<file path="config.mk">
export PLATFORM = asap7
export DESIGN_NAME = sdram_test_sequencer
export DESIGN_NICKNAME = d
export VERILOG_FILES = /design/src/rtl/sdram_test_sequencer.sv
export SDC_FILE = /design/constraint.sdc
export NUM_CORES = 1
export LEC_CHECK = 0
export BUFFER_PORTS_ARGS = -buffer_cell BUFx2_ASAP7_75t_R
export CAP_MARGIN = 25
export CORE_MARGIN = 0.75
export CORE_UTILIZATION = 51
export CORNER = BC
export DETAILED_ROUTE_END_ITERATION = 10
export PLACE_DENSITY_LB_ADDON = 0.3
export SYNTH_ARGS = -nofsm -noshare
export SYNTH_HDL_FRONTEND = slang
export SYNTH_SLANG_ARGS = --single-unit
</file>
<file path="constraint.sdc">
# times in ps, capacitances in fF
create_clock -name clk -period 350 [get_ports clk]
set_clock_uncertainty 10 [all_clocks]
set_input_delay 70 -clock clk [delete_from_list [all_inputs] [get_ports clk]]
set_output_delay 70 -clock clk [all_outputs]
set_load 1 [all_outputs]
</file>
<file path="src/rtl/sdram_test_sequencer.sv">
// sdram_test_sequencer: fills a word range with an LFSR pattern, reads it back and counts miscompares, pass after pass.
// Optional first-miscompare capture ports are enabled by defining SDRAM_SEQ_ERRLOG_EN.
module sdram_test_sequencer #(
  parameter int ADDR_W = 24,
  parameter int DATA_W = 16,
  parameter logic [15:0] SEED = 16'hACE1
) (
  input  logic              clk,
  input  logic              reset_in,
  input  logic              start,
  input  logic              stop_on_error,
  output logic              ctl_req,
  output logic              ctl_we,
  output logic [ADDR_W-1:0] ctl_addr,
  output logic [DATA_W-1:0] ctl_wdata,
  input  logic              ctl_ack,
  input  logic              ctl_rvalid,
  input  logic [DATA_W-1:0] ctl_rdata,
  output logic              busy,
  output logic [1:0]        phase,
  output logic [15:0]       pass_count,
  output logic [15:0]       err_count
`ifdef SDRAM_SEQ_ERRLOG_EN
  ,
  output logic [ADDR_W-1:0] first_err_addr,
  output logic [DATA_W-1:0] first_err_exp,
  output logic [DATA_W-1:0] first_err_act,
  output logic              first_err_valid
`endif
);
  typedef enum logic [2:0] {IDLE, FILL, VREQ, VWAIT, PEND, HALT} state_t;
  localparam logic [15:0] SEED0 = (SEED == 16'h0) ? 16'h1 : SEED;
  state_t state;
  logic [15:0] lfsr;
  logic [15:0] seed_r;
  logic last;
  logic miss;
  function automatic logic [15:0] step(input logic [15:0] s);
    return s[0] ? ((s >> 1) ^ 16'hB400) : (s >> 1);
  endfunction
  // ctl_addr doubles as the walking address and ctl_wdata is the live pattern word
  assign ctl_wdata = lfsr[DATA_W-1:0];
  assign busy = phase[0] ^ phase[1];
  assign last = &ctl_addr;
  assign miss = ctl_rdata != lfsr[DATA_W-1:0];
  always_ff @(posedge clk) begin
    if (!reset_in) begin
      state <= IDLE;
      lfsr <= '0;
      seed_r <= SEED0;
      ctl_req <= 1'b0;
      ctl_we <= 1'b0;
      ctl_addr <= '0;
      phase <= 2'd0;
      pass_count <= '0;
      err_count <= '0;
`ifdef SDRAM_SEQ_ERRLOG_EN
      first_err_addr <= '0;
      first_err_exp <= '0;
      first_err_act <= '0;
      first_err_valid <= 1'b0;
`endif
    end else begin
      case (state)
        IDLE: if (start) begin
          lfsr <= seed_r;
          ctl_addr <= '0;
          ctl_req <= 1'b1;
          ctl_we <= 1'b1;
          phase <= 2'd1;
          state <= FILL;
        end
        FILL: if (ctl_ack) begin
          ctl_addr <= ctl_addr + ADDR_W'(1);
          lfsr <= last ? seed_r : step(lfsr);
          ctl_we <= !last;
          phase <= last ? 2'd2 : 2'd1;
          state <= last ? VREQ : FILL;
        end
        VREQ: if (ctl_ack) begin
          ctl_req <= 1'b0;
          state <= VWAIT;
        end
        VWAIT: if (ctl_rvalid) begin
          if (miss) begin
            err_count <= err_count + 16'(~&err_count);
`ifdef SDRAM_SEQ_ERRLOG_EN
            if (!first_err_valid) begin
              first_err_valid <= 1'b1;
              first_err_addr <= ctl_addr;
              first_err_exp <= lfsr[DATA_W-1:0];
              first_err_act <= ctl_rdata;
            end
`endif
          end
          if (miss && stop_on_error) begin
            phase <= 2'd3;
            state <= HALT;
          end else begin
            lfsr <= step(lfsr);
            ctl_addr <= ctl_addr + ADDR_W'(1);
            ctl_req <= !last;
            state <= last ? PEND : VREQ;
          end
        end
        PEND: begin
          pass_count <= pass_count + 16'd1;
          seed_r <= step(seed_r);
          lfsr <= step(seed_r);
          ctl_addr <= '0;
          ctl_req <= start;
          ctl_we <= start;
          phase <= start ? 2'd1 : 2'd0;
          state <= start ? FILL : IDLE;
        end
        default: ;
      endcase
    end
  end
endmodule

</file>
<file path="asap7_excerpts/config.mk">
# From asap7/config.mk (excerpt)
# A value set with ?= is a default, which the design's own settings replace.
export DONT_USE_CELLS          = *x1p*_ASAP7* *xp*_ASAP7*
export DONT_USE_CELLS          += SDF* ICG*
export PLACE_DENSITY ?= 0.60
export MIN_ROUTING_LAYER       ?= M2
export MIN_CLK_ROUTING_LAYER   ?= M4
export MAX_ROUTING_LAYER       ?= M7
</file>
<file path="asap7_excerpts/tech.lef">
# From asap7/lef/asap7_tech_1x_201209.lef (excerpt)
LAYER M2
  TYPE ROUTING ;
  DIRECTION HORIZONTAL ;
  WIDTH 0.018 ;
  PITCH 0.045 0.036 ;
END M2
LAYER M3
  TYPE ROUTING ;
  DIRECTION VERTICAL ;
  PITCH 0.036 ;
  WIDTH 0.018 ;
END M3
LAYER M4
  TYPE ROUTING ;
  DIRECTION HORIZONTAL ;
  PITCH 0.048 ;
  WIDTH 0.024 ;
END M4
LAYER M5
  TYPE ROUTING ;
  DIRECTION VERTICAL ;
  PITCH 0.048 ;
  WIDTH 0.024 ;
END M5
LAYER M6
  TYPE ROUTING ;
  DIRECTION HORIZONTAL ;
  PITCH 0.064 ;
  WIDTH 0.032 ;
END M6
LAYER M7
  TYPE ROUTING ;
  DIRECTION VERTICAL ;
  PITCH 0.064 ;
  WIDTH 0.032 ;
  TYPE ROUTING ;
  DIRECTION VERTICAL ;
END M7
# From asap7/lef/asap7sc7p5t_28_R_1x_220121a.lef (excerpt)
SITE asap7sc7p5t
  CLASS CORE ;
  SIZE 0.054 BY 0.270 ;
END asap7sc7p5t
</file>
<file path="asap7_excerpts/setRC.tcl">
# From asap7/setRC.tcl (excerpt)
# kohm/um and fF/um, for estimates until the routed wires are extracted.
set_layer_rc -layer M2 -resistance 4.62311E-02 -capacitance 1.84542E-01
set_layer_rc -layer M3 -resistance 3.63251E-02 -capacitance 1.53955E-01
set_layer_rc -layer M4 -resistance 2.03083E-02 -capacitance 1.89434E-01
set_layer_rc -layer M5 -resistance 1.93005E-02 -capacitance 1.71593E-01
set_layer_rc -layer M6 -resistance 1.18619E-02 -capacitance 1.76146E-01
set_layer_rc -layer M7 -resistance 1.25311E-02 -capacitance 1.47030E-01
set_wire_rc -signal -resistance 3.23151E-02 -capacitance 1.73323E-01
set_wire_rc -clock -resistance 5.13971E-02 -capacitance 1.44549E-01
</file>
<file path="asap7_excerpts/cells.lib">
/* An excerpt, not the whole library; the values are those that the flow read. Cells: for some kinds
   of gate, the type with the most total area after synthesis of the first run. It also covers part
   of the worst setup path after synthesis of the first run. Some of that path's arcs have their
   delay table, with only the index points near the path's slews and loads. Of an arc's conditions,
   only those that set its delay on the path are kept. Further tables are examples, with their first
   few index points only. All files have the units and conditions of the first. Other cells,
   attributes and tables are omitted. */
/* asap7/lib/NLDM/asap7sc7p5t_AO_RVT_FF_nldm_211120.lib.gz */
library (asap7sc7p5t_AO_RVT_FF_nldm_211120) {
  delay_model : table_lookup;
  capacitive_load_unit (1,ff);
  leakage_power_unit : "1pW";
  time_unit : "1ps";
  voltage_unit : "1V";
  nom_temperature : 0;
  nom_voltage : 0.77;
  operating_conditions (PVT_0P77V_0C) {
    process : 1;
    temperature : 0;
    voltage : 0.77;
  }
  lu_table_template (delay_template_7x7_x1) {
    variable_1 : input_net_transition;
    variable_2 : total_output_net_capacitance;
  }
  cell (AO31x2_ASAP7_75t_R) {
    area : 0.23328;
    pin (Y) {
      direction : output;
      function : "(A1 * A2 * A3) + (B)";
      max_capacitance : 92.16;
      timing () {
        related_pin : "A1";
        timing_sense : positive_unate;
        timing_type : combinational;
        cell_fall (delay_template_7x7_x1) {
          index_1 ("10, 20, 40");
          index_2 ("1.44, 2.88, 5.76");
          values ( \
            "14.2453, 16.4174, 20.1762", \
            "16.1041, 18.3111, 22.131", \
            "18.8066, 21.1209, 25.0347" \
          );
        }
      }
    }
    pin (A1) {
      direction : input;
      capacitance : 1.23661;
      rise_capacitance : 1.22024;
      fall_capacitance : 1.23661;
    }
    pin (A2) {
      direction : input;
      capacitance : 1.15767;
      rise_capacitance : 1.15767;
      fall_capacitance : 1.15603;
    }
    pin (A3) {
      direction : input;
      capacitance : 1.1476;
      rise_capacitance : 1.1476;
      fall_capacitance : 1.14603;
    }
    pin (B) {
      direction : input;
      capacitance : 0.995971;
      rise_capacitance : 0.995971;
      fall_capacitance : 0.99529;
    }
  }
}
/* asap7/lib/NLDM/asap7sc7p5t_INVBUF_RVT_FF_nldm_220122.lib.gz */
library (asap7sc7p5t_INVBUF_RVT_FF_nldm_211120) {
  lu_table_template (delay_template_7x7_x1) {
    variable_1 : input_net_transition;
    variable_2 : total_output_net_capacitance;
  }
  cell (BUFx3_ASAP7_75t_R) {
    area : 0.08748;
    pin (Y) {
      direction : output;
      function : "A";
      max_capacitance : 92.16;
      timing () {
        related_pin : "A";
        timing_sense : positive_unate;
        timing_type : combinational;
        cell_fall (delay_template_7x7_x1) {
          index_1 ("5, 10, 20");
          index_2 ("5.76, 11.52");
          values ( \
            "16.5021, 21.2998", \
            "18.1104, 22.91", \
            "21.196, 26.0084" \
          );
        }
      }
    }
    pin (A) {
      direction : input;
      capacitance : 0.693513;
      rise_capacitance : 0.693366;
      fall_capacitance : 0.693513;
    }
  }
  cell (INVx1_ASAP7_75t_R) {
    area : 0.04374;
    leakage_power () {
      value : 32.6162;
    }
    pin (Y) {
      direction : output;
      function : "!A";
      max_capacitance : 46.08;
    }
    pin (A) {
      direction : input;
      capacitance : 0.683716;
      rise_capacitance : 0.683678;
      fall_capacitance : 0.683716;
    }
  }
}
/* asap7/lib/NLDM/asap7sc7p5t_OA_RVT_FF_nldm_211120.lib.gz */
library (asap7sc7p5t_OA_RVT_FF_nldm_211120) {
  lu_table_template (delay_template_7x7_x1) {
    variable_1 : input_net_transition;
    variable_2 : total_output_net_capacitance;
  }
  cell (OA211x2_ASAP7_75t_R) {
    area : 0.11664;
    pin (Y) {
      direction : output;
      function : "(A1 * B * C) + (A2 * B * C)";
      max_capacitance : 92.16;
      timing () {
        related_pin : "B";
        timing_sense : positive_unate;
        timing_type : combinational;
        when : "(A1 * A2 * C)";
        cell_fall (delay_template_7x7_x1) {
          index_1 ("5, 10");
          index_2 ("1.44, 2.88, 5.76");
          values ( \
            "25.5709, 28.4498, 33.0229", \
            "27.1545, 30.0301, 34.6137" \
          );
        }
      }
    }
    pin (A1) {
      direction : input;
      capacitance : 0.541166;
      rise_capacitance : 0.536639;
      fall_capacitance : 0.541166;
    }
    pin (A2) {
      direction : input;
      capacitance : 0.570419;
      rise_capacitance : 0.570067;
      fall_capacitance : 0.570419;
    }
    pin (B) {
      direction : input;
      capacitance : 0.437017;
      rise_capacitance : 0.437017;
      fall_capacitance : 0.430291;
    }
    pin (C) {
      direction : input;
      capacitance : 0.447261;
      rise_capacitance : 0.447261;
      fall_capacitance : 0.439142;
    }
  }
  cell (OA21x2_ASAP7_75t_R) {
    area : 0.10206;
    leakage_power () {
      value : 118.393;
    }
    pin (Y) {
      direction : output;
      function : "(A1 * B) + (A2 * B)";
      max_capacitance : 92.16;
    }
    pin (A1) {
      direction : input;
      capacitance : 0.618357;
      rise_capacitance : 0.61012;
      fall_capacitance : 0.618357;
    }
    pin (A2) {
      direction : input;
      capacitance : 0.64849;
      rise_capacitance : 0.64849;
      fall_capacitance : 0.648421;
    }
    pin (B) {
      direction : input;
      capacitance : 0.636321;
      rise_capacitance : 0.636321;
      fall_capacitance : 0.629252;
    }
  }
}
/* asap7/lib/NLDM/asap7sc7p5t_SIMPLE_RVT_FF_nldm_211120.lib.gz */
library (asap7sc7p5t_SIMPLE_RVT_FF_nldm_250407) {
  lu_table_template (delay_template_7x7) {
    variable_1 : input_net_transition;
    variable_2 : total_output_net_capacitance;
  }
  power_lut_template (power_template_7x7) {
    variable_1 : input_transition_time;
    variable_2 : total_output_net_capacitance;
  }
  cell (NAND2x1_ASAP7_75t_R) {
    area : 0.08748;
    cell_leakage_power : 73.0228;
    leakage_power () {
      value : 73.0228;
    }
    pin (Y) {
      direction : output;
      function : "(!A) + (!B)";
      max_capacitance : 46.08;
    }
    pin (A) {
      direction : input;
      capacitance : 1.07898;
      rise_capacitance : 1.07898;
      fall_capacitance : 1.04531;
    }
    pin (B) {
      direction : input;
      capacitance : 1.08055;
      rise_capacitance : 1.07894;
      fall_capacitance : 1.08055;
    }
  }
  cell (OR2x2_ASAP7_75t_R) {
    area : 0.08748;
    pin (Y) {
      direction : output;
      function : "(A) + (B)";
      max_capacitance : 92.16;
      timing () {
        related_pin : "B";
        timing_sense : positive_unate;
        timing_type : combinational;
        cell_fall (delay_template_7x7) {
          index_1 ("10, 20, 40, 80");
          index_2 ("1.44, 2.88");
          values ( \
            "17.7157, 20.1673", \
            "20.7449, 23.1828", \
            "25.3558, 27.8826", \
            "31.7211, 34.3749" \
          );
        }
      }
    }
    pin (A) {
      direction : input;
      capacitance : 0.574119;
      rise_capacitance : 0.561511;
      fall_capacitance : 0.574119;
    }
    pin (B) {
      direction : input;
      capacitance : 0.572042;
      rise_capacitance : 0.572042;
      fall_capacitance : 0.571471;
    }
  }
  cell (XNOR2x2_ASAP7_75t_R) {
    area : 0.16038;
    cell_leakage_power : 154.365;
    leakage_power () {
      value : 154.365;
    }
    pin (Y) {
      direction : output;
      function : "(A * B) + (!A * !B)";
      max_capacitance : 92.16;
      internal_power () {
        related_pin : "B";
        rise_power (power_template_7x7) {
          index_1 ("5, 10, 20");
          index_2 ("1.44, 2.88");
          values ( \
            "1.28126, 1.30148", \
            "1.26902, 1.28803", \
            "1.2616, 1.28099" \
          );
        }
      }
    }
    pin (A) {
      direction : input;
      capacitance : 1.08224;
      rise_capacitance : 1.07583;
      fall_capacitance : 1.08224;
    }
    pin (B) {
      direction : input;
      capacitance : 1.01434;
      rise_capacitance : 1.01434;
      fall_capacitance : 0.918217;
    }
  }
}
/* asap7/lib/NLDM/asap7sc7p5t_SEQ_RVT_FF_nldm_220123.lib */
library (asap7sc7p5t_SEQ_RVT_FF_nldm_220123) {
  power_lut_template (passive_power_template_7x1) {
    variable_1 : input_transition_time;
  }
  cell (DFFHQNx1_ASAP7_75t_R) {
    area : 0.2916;
    leakage_power () {
      value : 150.698;
    }
    pin (QN) {
      direction : output;
      function : "IQN";
      max_capacitance : 46.08;
    }
    pin (CLK) {
      direction : input;
      capacitance : 0.52201;
      rise_capacitance : 0.517449;
      fall_capacitance : 0.52201;
      internal_power () {
        when : "(!D * !QN)";
        fall_power (passive_power_template_7x1) {
          index_1 ("5, 10");
          values ( \
            "0.729938, 0.724046" \
          );
        }
      }
    }
    pin (D) {
      direction : input;
      capacitance : 0.62135;
      rise_capacitance : 0.62135;
      fall_capacitance : 0.619256;
    }
    ff (IQN,IQNN) {
      clocked_on : "CLK";
      next_state : "!D";
    }
  }
}
</file>
After elaboration in Yosys (flattened, before gate mapping)
Cells that the tools add are included.

Flip-flop bits (word level): 95. Bits of input ports: 22. Output and inout port bits: 77. Word-level logic and storage cells: 78.

Add/subtract/negate cells: 3. Equality and inequality tests: 11. Mux-type cells: 36. Bitwise gates (word level): 3. Reduce and logical (&&, ||, !) cells: 16.

Operators by type and width (count): 16-bit two-way mux (7); 24-bit two-way mux (4); 24-bit case mux with 4 select lines (1); 16-bit case mux with 4 select lines (1); 24-bit by 1-bit adder with 24-bit output (second input constant) (1); 24-bit AND reduction (1); 5-bit AND reduction (4); 3-bit two-way mux (6); 16-bit by 1-bit adder with 16-bit output (1); 16-bit by 1-bit adder with 16-bit output (second input constant) (1); 16-bit inequality test (1); 16-bit AND reduction (1); 3-bit case mux with 5 select lines (1); 2-bit two-way mux (6); 2-bit inequality test (second input constant) (6); 3-bit inverter with 4-bit output (2); 2-bit case mux with 4 select lines (1); 4-bit nonzero test (2); 1-bit two-way mux (7); 3-bit by 2-bit == test with 1-bit output (second input constant) (2); 3-bit AND reduction (2); 5-bit nonzero test (1); 1-bit case mux with 4 select lines (1); 3-bit by 1-bit == test with 1-bit output (second input constant) (1); 7 further kinds (8).

Longest topological paths before layout
Gate-level depths: netlist of the first run.

Depth after elaboration: 5. Depth in mapped cells: 9. Mapped depth without buffers: 6.

Worst setup path after synthesis of the first run
OpenSTA, ideal clock, no wires.

Kind: input to register. Start: input port ctl_rdata[10]. End: register err_count[2]. Setup time: 10.1 ps. Arrival: 243.8 ps. Data required time: 329.9 ps. Slack: 86.1 ps. Stages: 7. Buffers on the path: 1. Path through: XNOR2x2 OR4x1 OR5x1 OR2x2 BUFx3 AO31x2 OA211x2.

Word-level cells in the longest chain between the ends: 2.

Ends and longest elaborated chain: start, declared (RTL line 18) `input logic [DATA_W-1:0] ctl_rdata,`; 16-bit inequality test (RTL line 45) `assign miss = ctl_rdata != lfsr[DATA_W-1:0];`; 3-bit AND reduction (no line); end signal, assigned (RTL line 86) `err_count <= err_count + 16'(~&err_count);`; end, declared (RTL line 22) `output logic [15:0] err_count`.

Every way passes these cells. A chain may end at the register's enable or synchronous reset.

Final worst setup path of the first run
Start: register state[0]. End: register ctl_addr[15].

Word-level cells in the longest chain between the ends: 3. Elaborated cells between the ends (all ways): 11. Classes of those cells: 7 x eq/ne; 1 x mux; 3 x reduce/logical.

Ends and longest elaborated chain: start, declared (RTL line 33) `state_t state;`; start signal, assigned (RTL line 78) `state <= last ? VREQ : FILL;`; start signal, assigned (RTL line 103) `state <= last ? PEND : VREQ;`; start signal, assigned (RTL line 114) `state <= start ? FILL : IDLE;`; 3-bit by 2-bit == test with 1-bit output, or another cell as far along (RTL line 64) `case (state)`; 4-bit nonzero test (no line) / 2-bit inequality test (equally long branches); 5-bit AND reduction (no line); end signal, assigned (RTL line 74) `ctl_addr <= ctl_addr + ADDR_W'(1);`; end signal, assigned (RTL line 101) `ctl_addr <= ctl_addr + ADDR_W'(1);`; end, declared (RTL line 14) `output logic [ADDR_W-1:0] ctl_addr,`.

Several ways; a longest one is shown, not always the timed one.

The excerpt's cells in the synthesized netlist of the first run
Instances and area: DFFHQNx1 (count 95, total area 27.702 um^2); XNOR2x2 (count 28, total area 4.491 um^2); INVx1 (count 94, total area 4.112 um^2); NAND2x1 (count 45, total area 3.937 um^2); OA21x2 (count 33, total area 3.368 um^2); OA211x2 (count 23, total area 2.683 um^2); AO31x2 (count 8, total area 1.866 um^2); OR2x2 (count 16, total area 1.400 um^2); BUFx3 (count 7, total area 0.612 um^2); other types (27) (count 290, total area 31.187 um^2); total (count 639, total area 81.356 um^2).

Cell delays on the worst setup path before layout of the first run
OpenSTA, ideal clock, no wires.

Kind: input to register. Input arrival: 70.0 ps.

Arcs: XNOR2x2 (arc B->Y, edges rise->fall, input transition 0.0 ps, load 1.24 fF, cell delay 23.0 ps, output arrival 93.0 ps); OR4x1 (arc D->Y, edges fall->fall, input transition 8.3 ps, load 0.56 fF, cell delay 25.4 ps, output arrival 118.4 ps); OR5x1 (arc E->Y, edges fall->fall, input transition 9.1 ps, load 3.97 fF, cell delay 43.7 ps, output arrival 162.1 ps); OR2x2 (arc B->Y, edges fall->fall, input transition 27.8 ps, load 1.20 fF, cell delay 22.1 ps, output arrival 184.3 ps); BUFx3 (arc A->Y, edges fall->fall, input transition 7.9 ps, load 10.29 fF, cell delay 21.2 ps, output arrival 205.5 ps); AO31x2 (arc A1->Y, edges fall->fall, input transition 20.0 ps, load 0.43 fF, cell delay 14.6 ps, output arrival 220.0 ps); OA211x2 (arc B->Y, edges fall->fall, input transition 4.6 ps, load 0.62 fF, cell delay 23.8 ps, output arrival 243.8 ps).

Arrival: 243.8 ps. Data required time: 329.9 ps. Slack: 86.1 ps.

==> results of run 1 <==
-- registers in the layout (all words and copies together) (netlist names) --
name and flops:
state 3, ctl_wdata 16, seed_r 16, ctl_we 1, ctl_addr 24, ctl_req 1
err_count 16, pass_count 16, phase 2
-- power breakdown --
group / internal, mW / switching (mW) / leakage, nW
clock: 0.128 / 0.139 / 1.54
combinational: 0.128 / 0.121 / 39.6
sequential: 0.437 / 0.0284 / 15.3
total: 0.694 / 0.288 / 56.4
-- routing by layer --
| metal | wire length (µm) | part of all wire | GRT usage |
|---|---|---|---|
| M4 | 147 | 0.086 | 0.0203 |
| M7 | 0 | 0 | 0 |
| M3 | 838 | 0.49 | 0.215 |
| M6 | 0 | 0 | 0 |
| M5 | 67 | 0.039 | 0.0382 |
| M2 | 665 | 0.39 | 0.249 |
-- worst min path at each step --
stage	slack [ps]	cells after the start	from	endpoint
after floorplan	26	1	err_count[15]$_SDFFE_PN0P_	err_count[15]$_SDFFE_PN0P_
after global placement	27	1	err_count[15]$_SDFFE_PN0P_	err_count[15]$_SDFFE_PN0P_
after detailed placement	28	1	err_count[15]$_SDFFE_PN0P_	err_count[15]$_SDFFE_PN0P_
after CTS	28	1	err_count[15]$_SDFFE_PN0P_	err_count[15]$_SDFFE_PN0P_
after global routing	30	1	err_count[15]$_SDFFE_PN0P_	err_count[15]$_SDFFE_PN0P_
final	28	1	err_count[15]$_SDFFE_PN0P_	err_count[15]$_SDFFE_PN0P_
-- cells by family after synthesis --
kind of cell / synth area share
DFF: 0.341
xor gates and xnor gates: 0.0591
AOI/OAI and AO/OA: 0.261
buffers and inverters: 0.0867
and+or+nand+nor: 0.252
-- stage by stage --
step / util / instances / hold slack [ps] / total power [mW]
after floorplan: - / 639 / 25.7 / 0.688
after global placement: 0.570 / 801 / 26.9 / 0.726
after detailed placement: 0.571 / 802 / 27.8 / 0.730
after CTS: 0.583 / 817 / 28.0 / 0.983
after global routing: 0.583 / 817 / 29.8 / 1.01
final: 0.583 / 817 / 27.8 / 0.982
-- cell type report --
cell class	count	area [µm²]
repair buffers	109	8.16
fillers	838	65.1
clock inverters	1	0.0729
inverters	94	4.11
clock buffers	14	1.82
flip-flops and latches	95	27.7
multi-input cells	412	46.6
well taps	92	2.68
-- synthesized netlist by cell type (2+ instances only) --
cell type / instances
OR4x1: 30
AO32x1: 4
NAND2x1: 45
AO21x1: 26
AO31x2: 8
INVx1: 94
AND2x2: 19
XOR2x2: 2
AND5x1: 6
NOR3x1: 4
AND3x1: 30
AND4x1: 5
BUFx2: 30
AOI21x1: 9
DFFHQNx1: 95
AOI22x1: 7
OA222x2: 16
OR3x1: 33
BUFx3: 7
XNOR2x2: 28
NOR2x1: 19
OR5x1: 10
OA21x2: 33
OR2x2: 16
OA211x2: 23
AO221x1: 3
AOI211x1: 19
OAI21x1: 10
==> impl_metrics.yaml, run 1 <==
synthesis:
  yosys_warnings: 1
  synthFlopType: "DFFHQNx1"
  async_flop_share: 0
  avgSynthCellArea_um2: 0.127
  yosysSeqAreaShare: 0.341
  yosys-top-cells-area: "DFFHQNx1, XNOR2x2, INVx1"
  synth_cell_types: 36
  synth_area_leader_cell: "DFFHQNx1"
  synth_fp_nets: 661
  synth_cells: 639
  yosysTopAreaCellShare: 0.341
  synth_seq_cells: 95
  netlist_area_um2: 81.4
clock_network:
  hold_buffers: 0
  cts_made_buffers: 9
  insertion_delay_ps: 51
  clock_path_buffers: 2
  clockRootBuffer: "BUFx4"
  cts-resized-gates: 0
  cts_tree: "built"
  path_clk_slew_ps: 22
  clock-sinks: 95
  cts_setup_buffers: 0
  htreeDepth: 3
die:
  io-pin-count: 99
  initial_core_util: 0.521
  fp.coreArea_um2: 156
  die_h_um: 14.1
  fp.dieW_um: 14.1
  die-area_um2: 200
  row_count: 46
layout:
  area_growth_pct: 12.0
  fin_nets: 743
  diodes: 0
  final_cell_mix: "BUFx2, DFFHQNx1, INVx1, NAND2x1"
  layout_commonest_cell: "BUFx2"
  drive_gt1_frac: 0.377
  stdcell_area_um2: 91.2
power:
  p_per_area_nw_per_um2: 10800
  ir_worst_vdd_v: 0.00304
  static-leakage-power_nw: 56.4
route:
  dr.pass1.iters: 4
  wl_per_cell_um: 2.10
  routed_wirelength_mm: 1.72
  drt.antenna.violating_nets: 0
  first_iter_violations: 158
  vias: 6176
  drcViolationCount: 0
  viasPerCell: 7.56
min_path:
  hold_class: "flip-flop to flip-flop"
status:
  status: "finished clean"
global_routing:
  grt_util_all_layers: 0.108
  grt_overflow: 0
  grt_pass1_wl_mm: 2.76
  grt_max_degree: 46
  grt_pass1_vias: 5746
timing:
  clock.fmax_mhz: 3510
  slew_violations: 0
  fin_crit_sh: 0.813
  setup-tns-final_ps: 0
  post-route-min-period_ps: 285
  tightest_slew_ps: 112
  setup_viol: 0
  final_hold_viol_count: 0
  rsz0062_at_grt: "no"
  setup_slack_ps: 65.3
  max_slew_margin: 0.651
worst_setup_path:
  crit_buf_inv: 1
  critPathLaunch: "state[0]$_SDFFE_PN0P_"
  cp_top_family: "compound AO/OA/AOI/OAI gates"
  critPathCaptureType: "flip-flop"
  worstRegToRegCells: 6
  critPathMaxStageDelay_ps: 56
  path_class: "flip-flop to flip-flop"
  path_cells: "INVx1, AND3x1, NAND2x1, AO21x1, AO21x1, AOI22x1"
  cp_slowest_cell: "DFFHQNx1"
  r2r_end: "ctl_addr[15]$_SDFFE_PN0P_"
  endpoint: "ctl_addr[15]$_SDFFE_PN0P_"
  arrival_ps: 311
  critPathMaxFanout: 10
  cpMostUsedCell: "AO21x1"
  r2r_slack_ps: 65
  cp_num_cells: 6
  startpoint_type: "flip-flop"
  crit_required_ps: 376
  r2r_start: "state[0]$_SDFFE_PN0P_"
place:
  port-buffer-count: 98
  hpwl_mm: 1.28
  place_area_um2: 89.3
  dp_slack_ps: 63.1
  gp_congestion: 0.578
flow_run:
  maxCapViolations: 0
Note: power is estimated with default switching activity, not from simulation.
==> run 2, diff against run 1 <==
Clock period 350 ps to 240 ps, I/O delays scaled along.
==> impl_metrics.yaml, run 2 (synthesis results as in run 1) <==
die:
  io-pin-count: 99
  fp.dieW_um: 14.1
  die-area_um2: 200
  row_count: 46
  initial_core_util: 0.521
  fp.coreArea_um2: 156
  die_h_um: 14.1
clock_network:
  htreeDepth: 3
  clock_path_buffers: 2
  insertion_delay_ps: 50
  clockRootBuffer: "BUFx4"
  path_clk_slew_ps: 22
  clock-sinks: 95
  cts_made_buffers: 9
  cts_tree: "built"
  hold_buffers: 0
power:
  ir_worst_vdd_v: 0.00454
  p_per_area_nw_per_um2: 14500
  total_power_mw: 1.44
  static-leakage-power_nw: 67.8
status:
  status: "finished clean"
timing:
  setup_viol: 0
  final_hold_viol_count: 0
  fin_crit_sh: 0.988
  max_slew_margin: 0.750
  fin_hold_ws_ps: 16.6
  rsz0062_at_grt: "no"
  post-route-min-period_ps: 237
  slew_violations: 0
  clock.fmax_mhz: 4220
  tightest_slew_ps: 79.9
  setup-tns-final_ps: 0
worst_setup_path:
  critPathMaxFanout: 8
  startpoint_type: "flip-flop"
  arrival_ps: 264
  r2r_start: "ctl_addr[3]$_SDFFE_PN0P_"
  r2r_slack_ps: 3
  path_class: "flip-flop to flip-flop"
  worstRegToRegCells: 6
  r2r_end: "ctl_wdata[1]$_SDFFE_PN0P_"
  critPathCaptureType: "flip-flop"
  crit_required_ps: 267
route:
  first_iter_violations: 130
  drt.antenna.violating_nets: 0
  highest-signal-layer: "M5"
  viasPerCell: 7.40
  wirelength_m2_um: 676
  routed_wirelength_mm: 1.81
  dr.pass1.iters: 4
  vias: 6656
  m3WireLength_um: 878
  wl_m4_um: 192
  wl_per_cell_um: 2.01
  drcViolationCount: 0
global_routing:
  grt_util_all_layers: 0.109
  grt_pass1_wl_mm: 2.81
  grt_max_degree: 33
  grt_pass1_vias: 6137
  grt_overflow: 0
layout:
  final_cell_mix: "BUFx2, DFFHQNx1, INVx1, BUFx3, NAND2x1"
  largest_reg_flops: 24
  fin_nets: 824
  area_growth_pct: 21.5
  layout_commonest_cell: "BUFx2"
  drive_gt1_frac: 0.447
  fin_cells: 899
  regMostFlops: "ctl_addr"
  diodes: 0
  stdcell_area_um2: 98.8
place:
  port-buffer-count: 98
  gp_congestion: 0.571
  place_area_um2: 96.4
  hpwl_mm: 1.37
  dp.cells: 877
min_path:
  holdCritStartpoint: "reset_in"
  hold_class: "input pin to flip-flop"
  hold_depth: 3
  min_to: "state[1]$_SDFFE_PN0P_"
flow_run:
  maxCapViolations: 0
## run 2: cell types whose count changed in the layout (fill, tap and decap cells not counted), moves of 2 or more
cell / previous run / this run
INVx3: 1 / 4
BUFx2: 98 / 100
BUFx3: 10 / 79
INVx1: 94 / 92
INVx2: 0 / 2
BUFx4f: 4 / 1
BUFx6f: 1 / 11
## run 2: cell type report
type | instances | area (µm²)
Fill cell | 831 | 57.4
Multi-Input combinational cell | 413 | 47.0
Sequential cell | 95 | 27.7
Timing Repair Buffer | 189 | 15.7
Inverter | 94 | 4.14
Tap cell | 92 | 2.68
Clock buffer | 11 | 1.11
Clock inverter | 5 | 0.394
## run 2: critical path: stages (launching register included)
cell	delay, ps
DFFHQNx1	42
OR4x1	31
OR3x1	29
OR4x2	38
OA22x2	30
OA222x2	29
AOI211x1	11
## run 2: stage by stage
| stage | utilization | setup WS, ps |
|---|---|---|
| final | 0.632 | 2.77 |
| after global routing | 0.632 | 0.594 |
| after CTS | 0.628 | 0.559 |
| after detailed placement | 0.617 | -17.9 |
| after global placement | 0.617 | -16.0 |
| after floorplan | - | -12.3 |
## run 2: layer usage
layer | vias to the layer above | track usage
M3 | 470 | 0.217
M6 | 0 | 0
M4 | 72 | 0.0299
M5 | 0 | 0.0355
M2 | 3521 | 0.249
M7 | - | 0
M1 | 2593 | -
## run 2: where the power goes
part	total, mW	internal [mW]	switching (mW)
logic	0.445	0.238	0.206
clock network	0.331	0.118	0.213
registers	0.662	0.638	0.0238
## run 2: timing repair
action,4_1_cts,5_1_grt
resized for setup,2,5
setup endpoints to repair,21,26
pin swaps,0,9
cloned,0,2
setup buffers,0,4
## run 2: worst max-delay path by stage
stage / startpoint / endpoint / slack [ps] / cells past startpoint
2_1_floorplan: ctl_addr[0]$_SDFFE_PN0P_ / ctl_wdata[6]$_SDFFE_PN0P_ / -12 / 8
3_3_place_gp: ctl_rdata[10] / err_count[2]$_SDFFE_PN0P_ / -16 / 7
3_5_place_dp: ctl_rdata[12] / err_count[4]$_SDFFE_PN0P_ / -18 / 7
4_1_cts: ctl_wdata[10]$_SDFFE_PN0P_ / err_count[8]$_SDFFE_PN0P_ / 0.6 / 6
5_1_grt: err_count[3]$_SDFFE_PN0P_ / err_count[10]$_SDFFE_PN0P_ / 0.6 / 6
6_report: ctl_addr[3]$_SDFFE_PN0P_ / ctl_wdata[1]$_SDFFE_PN0P_ / 3 / 6
==> run 3, diff against run 2 <==
Settings changed: BUFFER_PORTS_ARGS -buffer_cell BUFx2_ASAP7_75t_R to default, DONT_BUFFER_PORTS from default to 1, SLEW_MARGIN from default to 10.
==> impl_metrics.yaml, run 3 (synthesis results as in run 1) <==
status:
  status: "finished clean"
route:
  vias: 6259
  routed_wirelength_mm: 1.81
  viasPerCell: 7.80
  dr.pass1.iters: 6
  drt.antenna.violating_nets: 0
  drcViolationCount: 0
  first_iter_violations: 156
  wl_per_cell_um: 2.25
global_routing:
  grt_max_degree: 37
  grt_overflow: 0
  grt_pass1_wl_mm: 2.79
  grt_pass1_vias: 5660
  grt_util_all_layers: 0.110
min_path:
  hold_class: "input pin to flip-flop"
worst_setup_path:
  startpoint_type: "flip-flop"
  critPathCaptureType: "flip-flop"
  crit_required_ps: 268
  path_class: "flip-flop to flip-flop"
  critPathMaxFanout: 4
  arrival_ps: 263
die:
  row_count: 46
  fp.dieW_um: 14.1
  die_h_um: 14.1
  io-pin-count: 99
  die-area_um2: 200
  initial_core_util: 0.521
  fp.coreArea_um2: 156
layout:
  stdcell_area_um2: 92.0
  layout_commonest_cell: "DFFHQNx1"
  drive_gt1_frac: 0.373
  largest_reg_flops: 24
  final_cell_mix: "DFFHQNx1, INVx1, BUFx3, NAND2x1, OA21x2"
  diodes: 0
  seqCellArea_um2: 27.7
  fin_cells: 802
  area_growth_pct: 13.0
  regMostFlops: "ctl_addr"
  final_util: 0.588
  multiInputGateArea_um2: 46.9
  fin_nets: 728
  fill_cells: 789
power:
  static-leakage-power_nw: 62.1
  p_per_area_nw_per_um2: 16100
  internal_power_mw: 1.06
  ir_worst_vdd_v: 0.00436
  seq_power_share: 0.447
  total_power_mw: 1.48
  p_comb_frac: 0.273
  switching_share: 0.285
  p_switching_uw: 422
  p_clk_frac: 0.280
place:
  gp_congestion: 0.571
  dp.cells: 777
  dp_slack_ps: -1.35
  hpwl_mm: 1.33
  port-buffer-count: 0
  place_area_um2: 88.9
clock_network:
  htreeDepth: 3
  cts_tree: "built"
  path_clk_slew_ps: 22
  clockRootBuffer: "BUFx4"
  clock-sinks: 95
  insertion_delay_ps: 50
  clock_path_buffers: 2
  cts_made_buffers: 9
flow_run:
  maxCapViolations: 0
timing:
  rsz0062_at_grt: "no"
  setup_viol: 0
  max_slew_margin: 0.712
  final_hold_viol_count: 0
  tightest_slew_ps: 92.2
  slew_violations: 0
  setup_slack_ps: 4.71
  setup-tns-final_ps: 0
  post-route-min-period_ps: 235
  clock.fmax_mhz: 4250
  fin_hold_ws_ps: 5.96
  fin_crit_sh: 0.980
==> run 3: cell count changes in the layout (fill, tap and decap cells not counted), moves of 3 or more <==
cell / change
BUFx2: -96
BUFx12: +4
BUFx3: +4
BUFx6f: -4
INVx3: -3
==> run 3: timing repair <==
item                       4_1_cts  5_1_grt
setup endpoints to repair        5       26
hold endpoints to repair        29        0
resized for setup                0        5
pin swaps                        3        4
hold buffers                     3        0
setup buffers                    3        3
cloned                           0        1
==> run 3: routing by layer <==
metal  part of all wire  GRT usage  wire, µm
M7                    0          0         0
M6                    0          0         0
M5                0.038     0.0348        69
M4                 0.12     0.0376       219
M3                 0.46      0.213       835
M2                 0.38      0.252       683
==> run 3: power groups by stage <==
stage | clock network, mW | registers [mW] | logic, mW
after floorplan | 0 | 0.688 | 0.317
after global placement | 0 | 0.685 | 0.389
after CTS | 0.414 | 0.661 | 0.398
final | 0.414 | 0.661 | 0.403
after global routing | 0.432 | 0.663 | 0.419
after detailed placement | 0 | 0.685 | 0.392
==> run 3: final timing paths <==
| check | startpoint | to | slack, ps | depth (start not counted) |
|---|---|---|---|---|
| hold reg to reg | err_count[15]$_SDFFE_PN0P_ | err_count[15]$_SDFFE_PN0P_ | 28 | 1 |
| hold / removal | reset_in | ctl_addr[1]$_SDFFE_PN0P_ | 6 | 2 |
| setup reg to reg | ctl_addr[7]$_SDFFE_PN0P_ | ctl_addr[23]$_SDFFE_PN0P_ | 5 | 7 |
| setup / recovery | ctl_addr[7]$_SDFFE_PN0P_ | ctl_addr[23]$_SDFFE_PN0P_ | 5 | 7 |
==> run 3: worst max-delay path, cell delays in order (launching register included) <==
cell	delay [ps]
DFFHQNx1	41
OR4x1	33
OR3x1	27
BUFx6f	15
OR4x1	29
OR2x2	20
OR5x1	36
AOI22x1	12
==> run 3: final cells by class <==
type                    count  area share
clock buffers              14      0.0209
repair buffers             93      0.0924
clock inverters             1    0.000793
multi-input cells         413       0.510
inverters                  94      0.0450
well taps                  92      0.0292
flip-flops and latches     95       0.301
